File: src/rtl/sad_accum_block.sv
// SAD accumulator: sums five candidates' lane differences over a block, then picks the min.
// Optional macro SAD_ACCUM_CENTER_BIAS_EN lets candidate 2 (M) win ties at the minimum.
module sad_accum_block #(
   parameter int LANES = 7,
   parameter int LINES = 8,
   parameter int SAD_W = 14
) (
   input  logic                   clk,
   input  logic                   rst,
   input  logic                   in_valid,
   input  logic                   in_first,
   input  logic [5*LANES*8-1:0]   diff_in,
   output logic                   in_ready,
   output logic                   out_valid,
   input  logic                   out_ready,
   output logic [2:0]             best_idx,
   output logic [SAD_W-1:0]       best_sad
);

   typedef enum logic [1:0] {IDLE, ACCUM, CMP, DONE} state_t;

   localparam int CNT_W = $clog2(LINES + 1);
   localparam logic [CNT_W-1:0] LAST = CNT_W'(LINES - 1);

   state_t           state;
   state_t           state_nx;
   logic [CNT_W-1:0] cnt;
   logic [2:0]       cidx;
   logic [SAD_W-1:0] sad      [5];
   logic [SAD_W-1:0] line_sum [5];
   logic [SAD_W-1:0] cand;
   logic             accept;
   logic             load;
   logic             add;
   logic             take;

   assign in_ready = !rst && (state == IDLE || state == ACCUM);
   assign accept   = in_valid && in_ready;

   always_comb begin
      for (int k = 0; k < 5; k++) begin
         line_sum[k] = '0;
         for (int j = 0; j < LANES; j++) begin
            line_sum[k] = line_sum[k] + SAD_W'(diff_in[(k*LANES+j)*8 +: 8]);
         end
      end
   end

   always_comb begin
      cand = '0;
      for (int k = 0; k < 5; k++) begin
         if (cidx == 3'(k)) cand = sad[k];
      end
   end

   // Candidate 0 seeds the running minimum; later ones must be strictly smaller
   always_comb begin
`ifdef SAD_ACCUM_CENTER_BIAS_EN
      if (cidx == 3'd2) take = (cand <= best_sad);
      else              take = (cand < best_sad);
`else
      take = (cand < best_sad);
`endif
      if (cidx == 3'd0) take = 1'b1;
   end

   always_comb begin
      state_nx = state;
      load     = 1'b0;
      add      = 1'b0;
      unique case (state)
         IDLE: begin
            if (accept && in_first) begin
               load     = 1'b1;
               state_nx = (LINES == 1) ? CMP : ACCUM;
            end
         end
         ACCUM: begin
            if (accept && in_first) begin
               load     = 1'b1;
               state_nx = (LINES == 1) ? CMP : ACCUM;
            end else if (accept) begin
               add = 1'b1;
               if (cnt == LAST) state_nx = CMP;
            end
         end
         CMP: begin
            if (cidx == 3'd4) state_nx = DONE;
         end
         DONE: begin
            if (out_ready) state_nx = IDLE;
         end
      endcase
   end

   always_ff @(posedge clk) begin
      if (rst) state <= IDLE;
      else     state <= state_nx;
   end

   always_ff @(posedge clk) begin
      if (rst) begin
         cnt       <= '0;
         cidx      <= '0;
         out_valid <= 1'b0;
         best_idx  <= '0;
         best_sad  <= '0;
         for (int k = 0; k < 5; k++) sad[k] <= '0;
      end else begin
         if (load) begin
            cnt <= CNT_W'(1);
            for (int k = 0; k < 5; k++) sad[k] <= line_sum[k];
         end else if (add) begin
            cnt <= cnt + CNT_W'(1);
            for (int k = 0; k < 5; k++) sad[k] <= sad[k] + line_sum[k];
         end
         if (state == CMP) begin
            if (take) begin
               best_sad <= cand;
               best_idx <= cidx;
            end
            cidx <= (cidx == 3'd4) ? 3'd0 : cidx + 3'd1;
            if (cidx == 3'd4) out_valid <= 1'b1;
         end
         if (state == DONE && out_ready) out_valid <= 1'b0;
      end
   end

endmodule

File: config.mk
export PLATFORM = ihp-sg13g2
export DESIGN_NAME = sad_accum_block
export DESIGN_NICKNAME = d
export VERILOG_FILES = /design/src/rtl/sad_accum_block.sv
export SDC_FILE = /design/constraint.sdc
export NUM_CORES = 1
export LEC_CHECK = 0
export ABC_AREA = 1
export BUFFER_PORTS_ARGS = -buffer_cell sg13g2_buf_2
export CAP_MARGIN = 20
export CORE_MARGIN = 30
export CORE_UTILIZATION = 55
export DETAILED_ROUTE_END_ITERATION = 10
export GPL_ROUTABILITY_DRIVEN = 1
export GPL_TIMING_DRIVEN = 0
export PLACE_DENSITY = 0.78
export SETUP_SLACK_MARGIN = 0.5
export SLEW_MARGIN = 0
export SYNTH_ARGS = -nofsm -noshare
export SYNTH_HDL_FRONTEND = slang
export SYNTH_SLANG_ARGS = --single-unit
File: constraint.sdc
create_clock -name clk -period 9.08 [get_ports clk]
set_input_delay 1.362 -clock clk [delete_from_list [all_inputs] [get_ports clk]]
set_output_delay 1.362 -clock clk [all_outputs]
set_load 0.02 [all_outputs]
==> summary.txt, run 1 <==
Tap cell count = 0
Synth Instances = 2356
Crit-path slowest cell = xor2_1
Setup Crit Path Kind = in -> reg
Multi-input logic area = 19200 sq um
WL final = 62480 um
Most frequent CP cell = nand2_2
Compound-cell area share of the yosys netlist = 15.53%
Initial antenna violation count = 0
Vias in the first global route = 14.83k
Area delta synth->final = 17.11%
Yosys cell types = 31
XOR/XNOR Fraction of Synth Area = 21.40%
Internal = 2.150 mW
Slew @ Worst Pin = 364.8 ps
Max cap viols = 0
Dpl hpwl = 54690 um
Synth warnings = 1
Layout cell share with drive strength beyond 1 = 17.34%
Worst endpoint required time = 9250 ps
Minimum clock period = 4228 ps
Count of input and output buffers = 300
Gpl congestion = 0.5751
Main combinational cell family by area after synthesis = simple AND/OR/NAND/NOR gates
Pin count of the biggest net entering global routing = 17
Die X = 277.9 um
Worst-path clk slew = 30 ps
Peak VDD IR = 0.008119 V
Grt total ovfl = 0
Remaining antenna violation count = 0
LEAKAGE = 1185 nW
Synth Flop Type = dfrbpq_1
Hold Slack = 292.4 ps
Antenna cells = 0
FILL cells = 2542
Clock Latency Late Sink = 300 ps
# rows = 57
Power density over cell area = 134.9 nW/um^2
Worst Path Arrival = 4400 ps
Residual DRC = 0
Syn Area/Cell = 11.08 sq um
Comb power frac = 72.5%
Drt via density = 5.560
Final hold violation count = 0
Initial drt markers = 905
Yosys reg bits = 97
Fin. max-slew vios = 0
Post-Synthesis Cell Area = 26110 sq um
# H-tree levels = 4
Final setup vio count = 0
Sequential area share after synthesis = 18.20%
Setup ws final = 4852 ps
Commonest cells in the netlist = nand2_1, inv_1, xnor2_1, xor2_1
Most frequent cell after synthesis = nand2_1
Die ar. = 77220 sq um
Fin crit share = 46.57%
Crit start category = primary input
CTS tree = done
RSZ-0062 raised after global routing = no
Max-fanout violation count = 1
Top cells by area in the synthesized netlist = dfrbpq_1, nand2_1, xnor2_1
FF+latch area = 4752 sq um
Hold buffers post-CTS = 0
Clock power share = 9.9%
NetSw = 1.973 mW
Mux contribution to synthesized area = 0%
Root Driver = buf_8
Crit-path max cell delay = 200 ps
Placed Instances = 2782
Top-area cell type share of the netlist area = 18.20%
Status = finished, violations left
Clock Path Buffers = 2
Top Ports = 304
CP endpoint kind = flop
First-pass GRT wire length = 94590 um
Total track usage = 10.33%
Worst-path maximum fanout = 3
Max Fclk = 236.5 MHz
Overall power = 4.124 mW
Layout Cells excl Fill = 2814
Die height = 277.9 um
Setup tns final = 0 ps
Vias post-DR = 15.65k
Nets@finish = 3086
DR WL/cell = 22.20 um
Setup Skew = 7.655 ps
Synth area leader = dfrbpq_1
Flop pwr share = 17.6%
Sw Share = 47.84%
Core area = 46850 sq um
Relative slew slack = 85.45%
Min-delay worst type = reg -> reg
Sink Count = 97
Failing checks = max-fanout violations
Router iterations before antenna repair = 5
Initial Util = 55.73%
Post-Place Worst Slack = 4624 ps
TritonCTS Buffers = 17
Simple-Gate Fraction of Synth Area = 36.61%
Postcts setup bufs = 0
Post-CTS sizing = 0
-- critical path, delay by kind of cell --
kind,cells,cell delay (ps)
xor+xnor,8,1310
compound gates,3,520
buf+inv,1,70
simple gates,17,1140
-- cell families (layout without fill, tap and decap cells) --
logic type	Yosys count	count (layout)
AO/OA/AOI/OAI	408	408
XOR/XNOR	385	385
buffers and inverters	348	710
flip-flops	97	97
other	1	97
AND/OR/NAND/NOR	1117	1117
-- routing by layer --
layer	vias up	wire length, um	track usage, %
Metal1	8383	-	-
Metal5	-	96	0
Metal4	6	4057	0.6677
Metal3	584	25410	15.69
Metal2	6674	32920	26.11
-- registers in the layout (all words and copies together), names as in the netlist --
signal and cells:
best_idx 3, best_sad 14, cidx 3, cnt 4, out_valid 1, sad 70, state 2
-- power by group through the flow --
stage | Sequential [mW] | Combinational (mW) | Clock [mW]
2_1_floorplan | 0.713 | 2.44 | 0
3_3_place_gp | 0.726 | 2.80 | 0
3_5_place_dp | 0.729 | 2.94 | 0
4_1_cts | 0.724 | 2.96 | 0.413
5_1_grt | 0.730 | 3.30 | 0.428
6_report | 0.724 | 2.99 | 0.410
-- layout by cell type (no fill, tap or decap), drive strengths merged --
cell type,n
nand3b,28
nand3,172
nand2,545
o21ai,133
a21o,49
or2,36
nor2,116
and2,60
nand4,13
nor2b,26
xor2,182
tiehi,97
inv,299
xnor2,203
a21oi,187
a221oi,7
nand2b,98
buf,411
dfrbpq,97
nor3,23
a22oi,32
-- area by class of cell --
cell class	instances	area share [%]
Buffer	64	1.899
Clock buffer	17	2.451
Clock inverter	15	0.2670
Inverter	284	5.121
Multi-Input combinational cell	1910	62.81
Sequential cell	97	15.54
Tie cell	97	2.302
Timing Repair Buffer	330	9.613
-- per-stage QoR --
stage               util (%)  cell area [sq um]
global route           65.26              30580
finish                 65.26              30580
global placement       63.03              29530
floorplan                  -              26810
detailed placement     63.49              29750
CTS                    65.26              30580
-- path summary, 6_finish.rpt --
| path | startpoint | to | slack, ps | cells past startpoint |
|---|---|---|---|---|
| hold / removal | best_idx[0] | best_idx[0] | 290 | 2 |
| setup reg to reg | cidx[1] | best_sad[5] | 5920 | 30 |
| hold reg to reg | best_idx[0] | best_idx[0] | 290 | 2 |
| setup / recovery | diff_in[3] | sad[0][13] | 4850 | 29 |
Power figures use the tool's default switching activity.
==> inputs of run 2 (changes only) <==
ABC_AREA = 0   (was 1)
PLACE_DENSITY = 0.75   (was 0.78)
clock period = 3.9 ns   (was 9.08 ns; I/O delays follow)
==> summary.txt, run 2 <==
Minimum clock period = 4012 ps
Fin. max-slew vios = 0 (unchanged)
Synth Instances = 3365 (+43%)
Die X = 321.0 um (+16%)
Dpl hpwl = 73630 um (+35%)
Synth warnings = 1 (unchanged)
Util after Layout = 66.81% (+1.5 points)
Most frequent cell after synthesis = xnor2_1
Yosys cell types = 40 (+29%)
CP Buf/Inv Count = 9 (+8)
Syn Area/Cell = 11.13 sq um (+0.44%)
Crit-path slowest cell = a221oi_1
Design Area, Final = 44760 sq um (+46%)
Post-Place Worst Slack = -484.4 ps (-5108 ps)
Antenna cells = 0 (unchanged)
Clock Path Buffers = 2 (unchanged)
DR WL/cell = 23.12 um (+4.1%)
Vias in the first global route = 22.36k (+51%)
TritonCTS Buffers = 17 (unchanged)
Max reg flops = 70 (unchanged)
Gpl congestion = 0.5644 (-1.9%)
Die height = 321.0 um (+16%)
Setup Crit Path Kind = in -> reg
Residual DRC = 0 (unchanged)
Tap cell count = 0 (unchanged)
Fin crit share = 102.9%
Total track usage = 10.86% (+0.53 points)
Clock Latency Late Sink = 310 ps (about the same)
Worst endpoint required time = 4070 ps (-5180 ps)
Peak VDD IR = 0.01060 V (+31%)
CP endpoint kind = flop
First-pass GRT wire length = 138400 um (+46%)
Crit start category = primary input
Main combinational cell family by area after synthesis = simple AND/OR/NAND/NOR gates
Setup ws final = -111.7 ps (-4963 ps)
Layout cell share with drive strength beyond 1 = 12.90% (-4.4 points)
Mux contribution to synthesized area = 2.626% (+2.6 points)
Router iterations before antenna repair = 5 (unchanged)
Die ar. = 103000 sq um (+33%)
Synth Flop Type = dfrbpq_1
Status = finished, violations left
Count of input and output buffers = 185 (-38%)
Area delta synth->final = 19.51%
Yosys reg bits = 97 (unchanged)
Pin count of the biggest net entering global routing = 17 (unchanged)
Final hold violation count = 0 (unchanged)
Commonest cells after routing, fill and taps aside = buf_1, xnor2_1, o21ai_1
LEAKAGE = 1654 nW (+40%)
Top reg by flops = sad
Biggest regs = sad x70, best_sad x14, cnt x4
Top cells by area in the synthesized netlist = xnor2_1, dfrbpq_1, o21ai_1
Synth area leader = xnor2_1
Remaining antenna violation count = 0 (unchanged)
Failing checks = max-fanout violations, negative setup slack
Crit-path max cell delay = 230 ps (+30 ps)
FILL cells = 3583 (+41%)
Worst Path Arrival = 4180 ps (-220 ps)
Top Ports = 304 (unchanged)
Sequential area share after synthesis = 12.69% (-5.5 points)
Slew @ Worst Pin = 310.3 ps (-54.53 ps)
Core area = 66990 sq um (+43%)
Grt total ovfl = 0 (unchanged)
Root Driver = buf_8
Compound-cell area share of the yosys netlist = 24.14% (+8.6 points)
Commonest non-fill, non-tap cell in the layout = buf_1
Initial antenna violation count = 0 (unchanged)
Nets@finish = 4273 (+38%)
Min-delay worst type = reg -> reg
Critical path's top delay family = compound AO/OA/AOI/OAI gates
Initial Util = 55.91% (+0.18 points)
Top-area cell type share of the netlist area = 15.97% (-2.2 points)
Commonest cells in the netlist = xnor2_1, nor2_1, buf_1, o21ai_1, nand2_1
Setup Skew = 11.98 ps (+4.326 ps)
Simple-Gate Fraction of Synth Area = 29.82% (-6.8 points)
Worst-path clk slew = 30 ps (about the same)
Max cap viols = 0 (unchanged)
# rows = 68 (+19%)
Sink Count = 97 (unchanged)
Power density over cell area = 262.9 nW/um^2 (+95%)
Worst-path maximum fanout = 8 (+5)
Drt via density = 6.199 (+11%)
Hold buffers post-CTS = 0 (unchanged)
# H-tree levels = 4 (unchanged)
Final setup vio count = 4 (+4)
WL final = 92510 um (+48%)
Max Fclk = 249.3 MHz
CTS tree = done
XOR/XNOR Fraction of Synth Area = 19.26% (-2.1 points)
Post-Synthesis Cell Area = 37450 sq um (+43%)
Initial drt markers = 1651 (+82%)
DP Area = 40490 sq um (+36%)
Relative slew slack = 87.63% (+2.2 points)
Max-fanout violation count = 1 (unchanged)
RSZ-0062 raised after global routing = yes
Vias post-DR = 24.80k (+59%)
## run 2: cell count changes after synthesis, moves of 107 or more
cell,change
buf_1,+285
inv_1,-116
xnor2_1,+209
o21ai_1,+189
nand2_1,-148
nor2_1,+234
nand2_2,-107
## run 2: final cells by class
| cell class | instances | area (sq um) | share of cell area (%) |
|---|---|---|---|
| plain buffers | 412 | 3959 | 8.845 |
| clock buffers | 17 | 749.3 | 1.674 |
| repair buffers | 508 | 4776 | 10.67 |
| clock inverters | 15 | 81.65 | 0.1824 |
| tie cells | 97 | 704.0 | 1.573 |
| multi-input cells | 2696 | 28870 | 64.50 |
| flip-flops and latches | 97 | 4754 | 10.62 |
| inverters | 159 | 869.1 | 1.942 |
## run 2: through the flow
step	TNS, ps	hold slack [ps]	instances	power (mW)
5_1_grt	-2301	338.9	4001	12.66
3_3_place_gp	-2733	311.6	3646	9.095
6_report	-321.3	324.5	4001	11.77
4_1_cts	0	324.5	3896	11.13
2_1_floorplan	0	280.9	3461	8.129
3_5_place_dp	-5424	316.7	3696	9.486
## run 2: metal layers
metal   up-vias  wire (um)  track usage, %
Metal1    12560          -               -
Metal2    11090      49750           28.50
Metal3     1145      35790           15.55
Metal4        8       6929          0.8024
Metal5        -         42               0
## run 2: kinds of logic after synthesis
family                    after synthesis
and+or+nand+nor                      1278
buffers and inverters                 571
other                                   1
DFF                                    97
muxes                                  53
xor gates and xnor gates              497
AOI/OAI and AO/OA                     868
## run 2: worst register-to-register path, delay by kind of cell, from the launching register on
family	cells	stage delay (ps)
and+or+nand+nor	6	540
AOI/OAI and AO/OA	13	1520
DFF	1	170
buffers and inverters	8	740
muxes	1	170
## run 2: repair_timing
action	CTS	global route
setup buffers	168	105
endpoints found under the hold margin	0	0
setup endpoints to repair	41	49
pin swaps	174	172
resized for setup	96	113
## run 2: final timing paths
check	startpoint	endpoint	slack (ps)	cells after the start
max	diff_in[240]	sad[0][69]	-110	30
min	best_sad[11]	best_sad[11]	320	2
max reg2reg	cidx[0]	best_sad[0]	650	28
min reg2reg	best_sad[11]	best_sad[11]	320	2
## run 2: power by group
group | internal (mW) | switching (mW)
logic | 4.19 | 4.95
clock network | 0.626 | 0.324
registers | 1.62 | 0.0595
total | 6.43 | 5.33
==> inputs of run 3 (changes only) <==
SETUP_SLACK_MARGIN = unset   (was 0.5)
==> summary.txt, run 3 (synthesis results as in run 2) <==
Status = finished, violations left
Failing checks = max-fanout violations
Commonest non-fill, non-tap cell in the layout = buf_1
Total track usage = 10.33% (-0.53 points)
Overall power = 11.15 mW (-5.2%)
Setup Skew = 7.039 ps (-4.941 ps)
Pin count of the biggest net entering global routing = 17 (unchanged)
TritonCTS Buffers = 17 (unchanged)
Final hold violation count = 0 (unchanged)
Max-fanout violation count = 1 (unchanged)
Grt total ovfl = 0 (unchanged)
Hold buffers post-CTS = 0 (unchanged)
Vias post-DR = 23.72k (-4.4%)
Clock Path Buffers = 2 (unchanged)
CTS tree = done
Vias in the first global route = 21.32k (-4.6%)
Max cap viols = 0 (unchanged)
Router iterations before antenna repair = 5 (unchanged)
Die ar. = 103000 sq um (unchanged)
Antenna cells = 0 (unchanged)
Remaining antenna violation count = 0 (unchanged)
Worst endpoint required time = 4080 ps (about the same)
Initial antenna violation count = 0 (unchanged)
# H-tree levels = 4 (unchanged)
Crit-path max cell delay = 210 ps (-20 ps)
Min-delay worst type = reg -> reg
Die height = 321.0 um (unchanged)
Max Fclk = 258.6 MHz (+3.7%)
Peak VDD IR = 0.007632 V (-28%)
Drt via density = 6.110 (-1.4%)
Initial drt markers = 1490 (-9.8%)
Worst-path clk slew = 30 ps (about the same)
Residual DRC = 0 (unchanged)
WL final = 87950 um (-4.9%)
Clock Latency Late Sink = 300 ps (about the same)
LEAKAGE = 1721 nW (+4.0%)
Worst-path maximum fanout = 6 (-2)
Sink Count = 97 (unchanged)
Power density over cell area = 260.9 nW/um^2 (-0.77%)
CP endpoint kind = flop
Die X = 321.0 um (unchanged)
Layout cell share with drive strength beyond 1 = 11.08% (-1.8 points)
Crit start category = primary input
Nets@finish = 4154 (-2.8%)
Initial Util = 55.91% (unchanged)
Fin crit share = 99.16% (-3.7 points)
# rows = 68 (unchanged)
Count of input and output buffers = 185 (unchanged)
Hold Slack = 327.8 ps (+3.230 ps)
Minimum clock period = 3867 ps (-144.6 ps)
Slew @ Worst Pin = 335.3 ps (+25.00 ps)
Gpl congestion = 0.5406 (-4.2%)
Area delta synth->final = 14.14%
Biggest regs = sad x70, best_sad x14, cnt x4
Worst Path Arrival = 4040 ps (-140 ps)
Dpl hpwl = 72420 um (-1.6%)
Root Driver = buf_8
Relative slew slack = 86.63% (-1.0 points)
RSZ-0062 raised after global routing = yes
Setup Crit Path Kind = in -> reg
First-pass GRT wire length = 131700 um (-4.8%)
Core area = 66990 sq um (unchanged)
Reg2reg path depth = 27 (-3.6%)
Final setup vio count = 0 (-4)
Util after Layout = 63.81% (-3.0 points)
Placed Instances = 3696 (unchanged)
Max reg flops = 70 (unchanged)
Commonest cells after routing, fill and taps aside = buf_1, xnor2_1, nor2_1
DR WL/cell = 22.66 um (-2.0%)
Layout Cells excl Fill = 3882 (-3.0%)
Crit-path slowest cell = xnor2_1
Top Ports = 304 (unchanged)
Hold depth = 2 (unchanged)
Tap cell count = 0 (unchanged)
Fin. max-slew vios = 0 (unchanged)
Top reg by flops = sad
## run 3: changes by cell type in the layout (fill, tap and decap cells not counted), moves of 11 or more
cell    change
buf_1      -72
buf_16     -17
buf_8      -16
nor2_1     +12
nor2_2     -12
buf_2      -11
## run 3: metal layers
metal   up-vias  wire [um]  GRT usage (%)
Metal1    12320          -              -
Metal2    10410      47380          26.78
Metal3      979      34440          14.96
Metal4       16       5855         0.7489
Metal5        -        276        0.08969
## run 3: repair_timing
item                       CTS  global route
gates resized for setup      8           106
setup endpoints to repair   22            35
pin swaps                   29           168
setup buffers               28           141
## run 3: final cells by class
cell class | instances | area, sq um
Timing Repair Buffer | 403 | 3476
Clock buffer | 17 | 749.3
Buffer | 398 | 3444
Fill cell | 3741 | 24240
Multi-Input combinational cell | 2696 | 28670
Inverter | 159 | 869.1
Tie cell | 97 | 704.0
Clock inverter | 15 | 81.65
Sequential cell | 97 | 4752
## run 3: worst max-delay path: cells and delay by family
kind,cells,cell delay [ps]
AO/OA/AOI/OAI,8,950
XOR/XNOR,3,410
buffers and inverters,8,800
AND/OR/NAND/NOR,10,1290
## run 3: power by group
part           internal (mW)  switching [mW]  total (mW)
Clock                  0.626           0.319       0.946
Combinational           3.82            4.71        8.53
Sequential              1.62          0.0574        1.67
Total                   6.06            5.09        11.2
## run 3: per-stage QoR
stage	area [sq um]	worst slack [ps]	setup TNS, ps
after global placement	39830	-375.0	-3404
after global routing	42750	-167.4	-1501
after detailed placement	40190	-460.3	-6786
final	42750	32.94	0
after floorplan	38150	0.1732	0
after CTS	41260	-9.812	-9.812
## run 3: final timing paths
check | startpoint | endpoint | slack [ps]
setup / recovery | diff_in[235] | sad[0][68] | 30
hold / removal | out_valid | out_valid | 330
setup reg to reg | cidx[0] | best_sad[0] | 240
hold reg to reg | out_valid | out_valid | 330
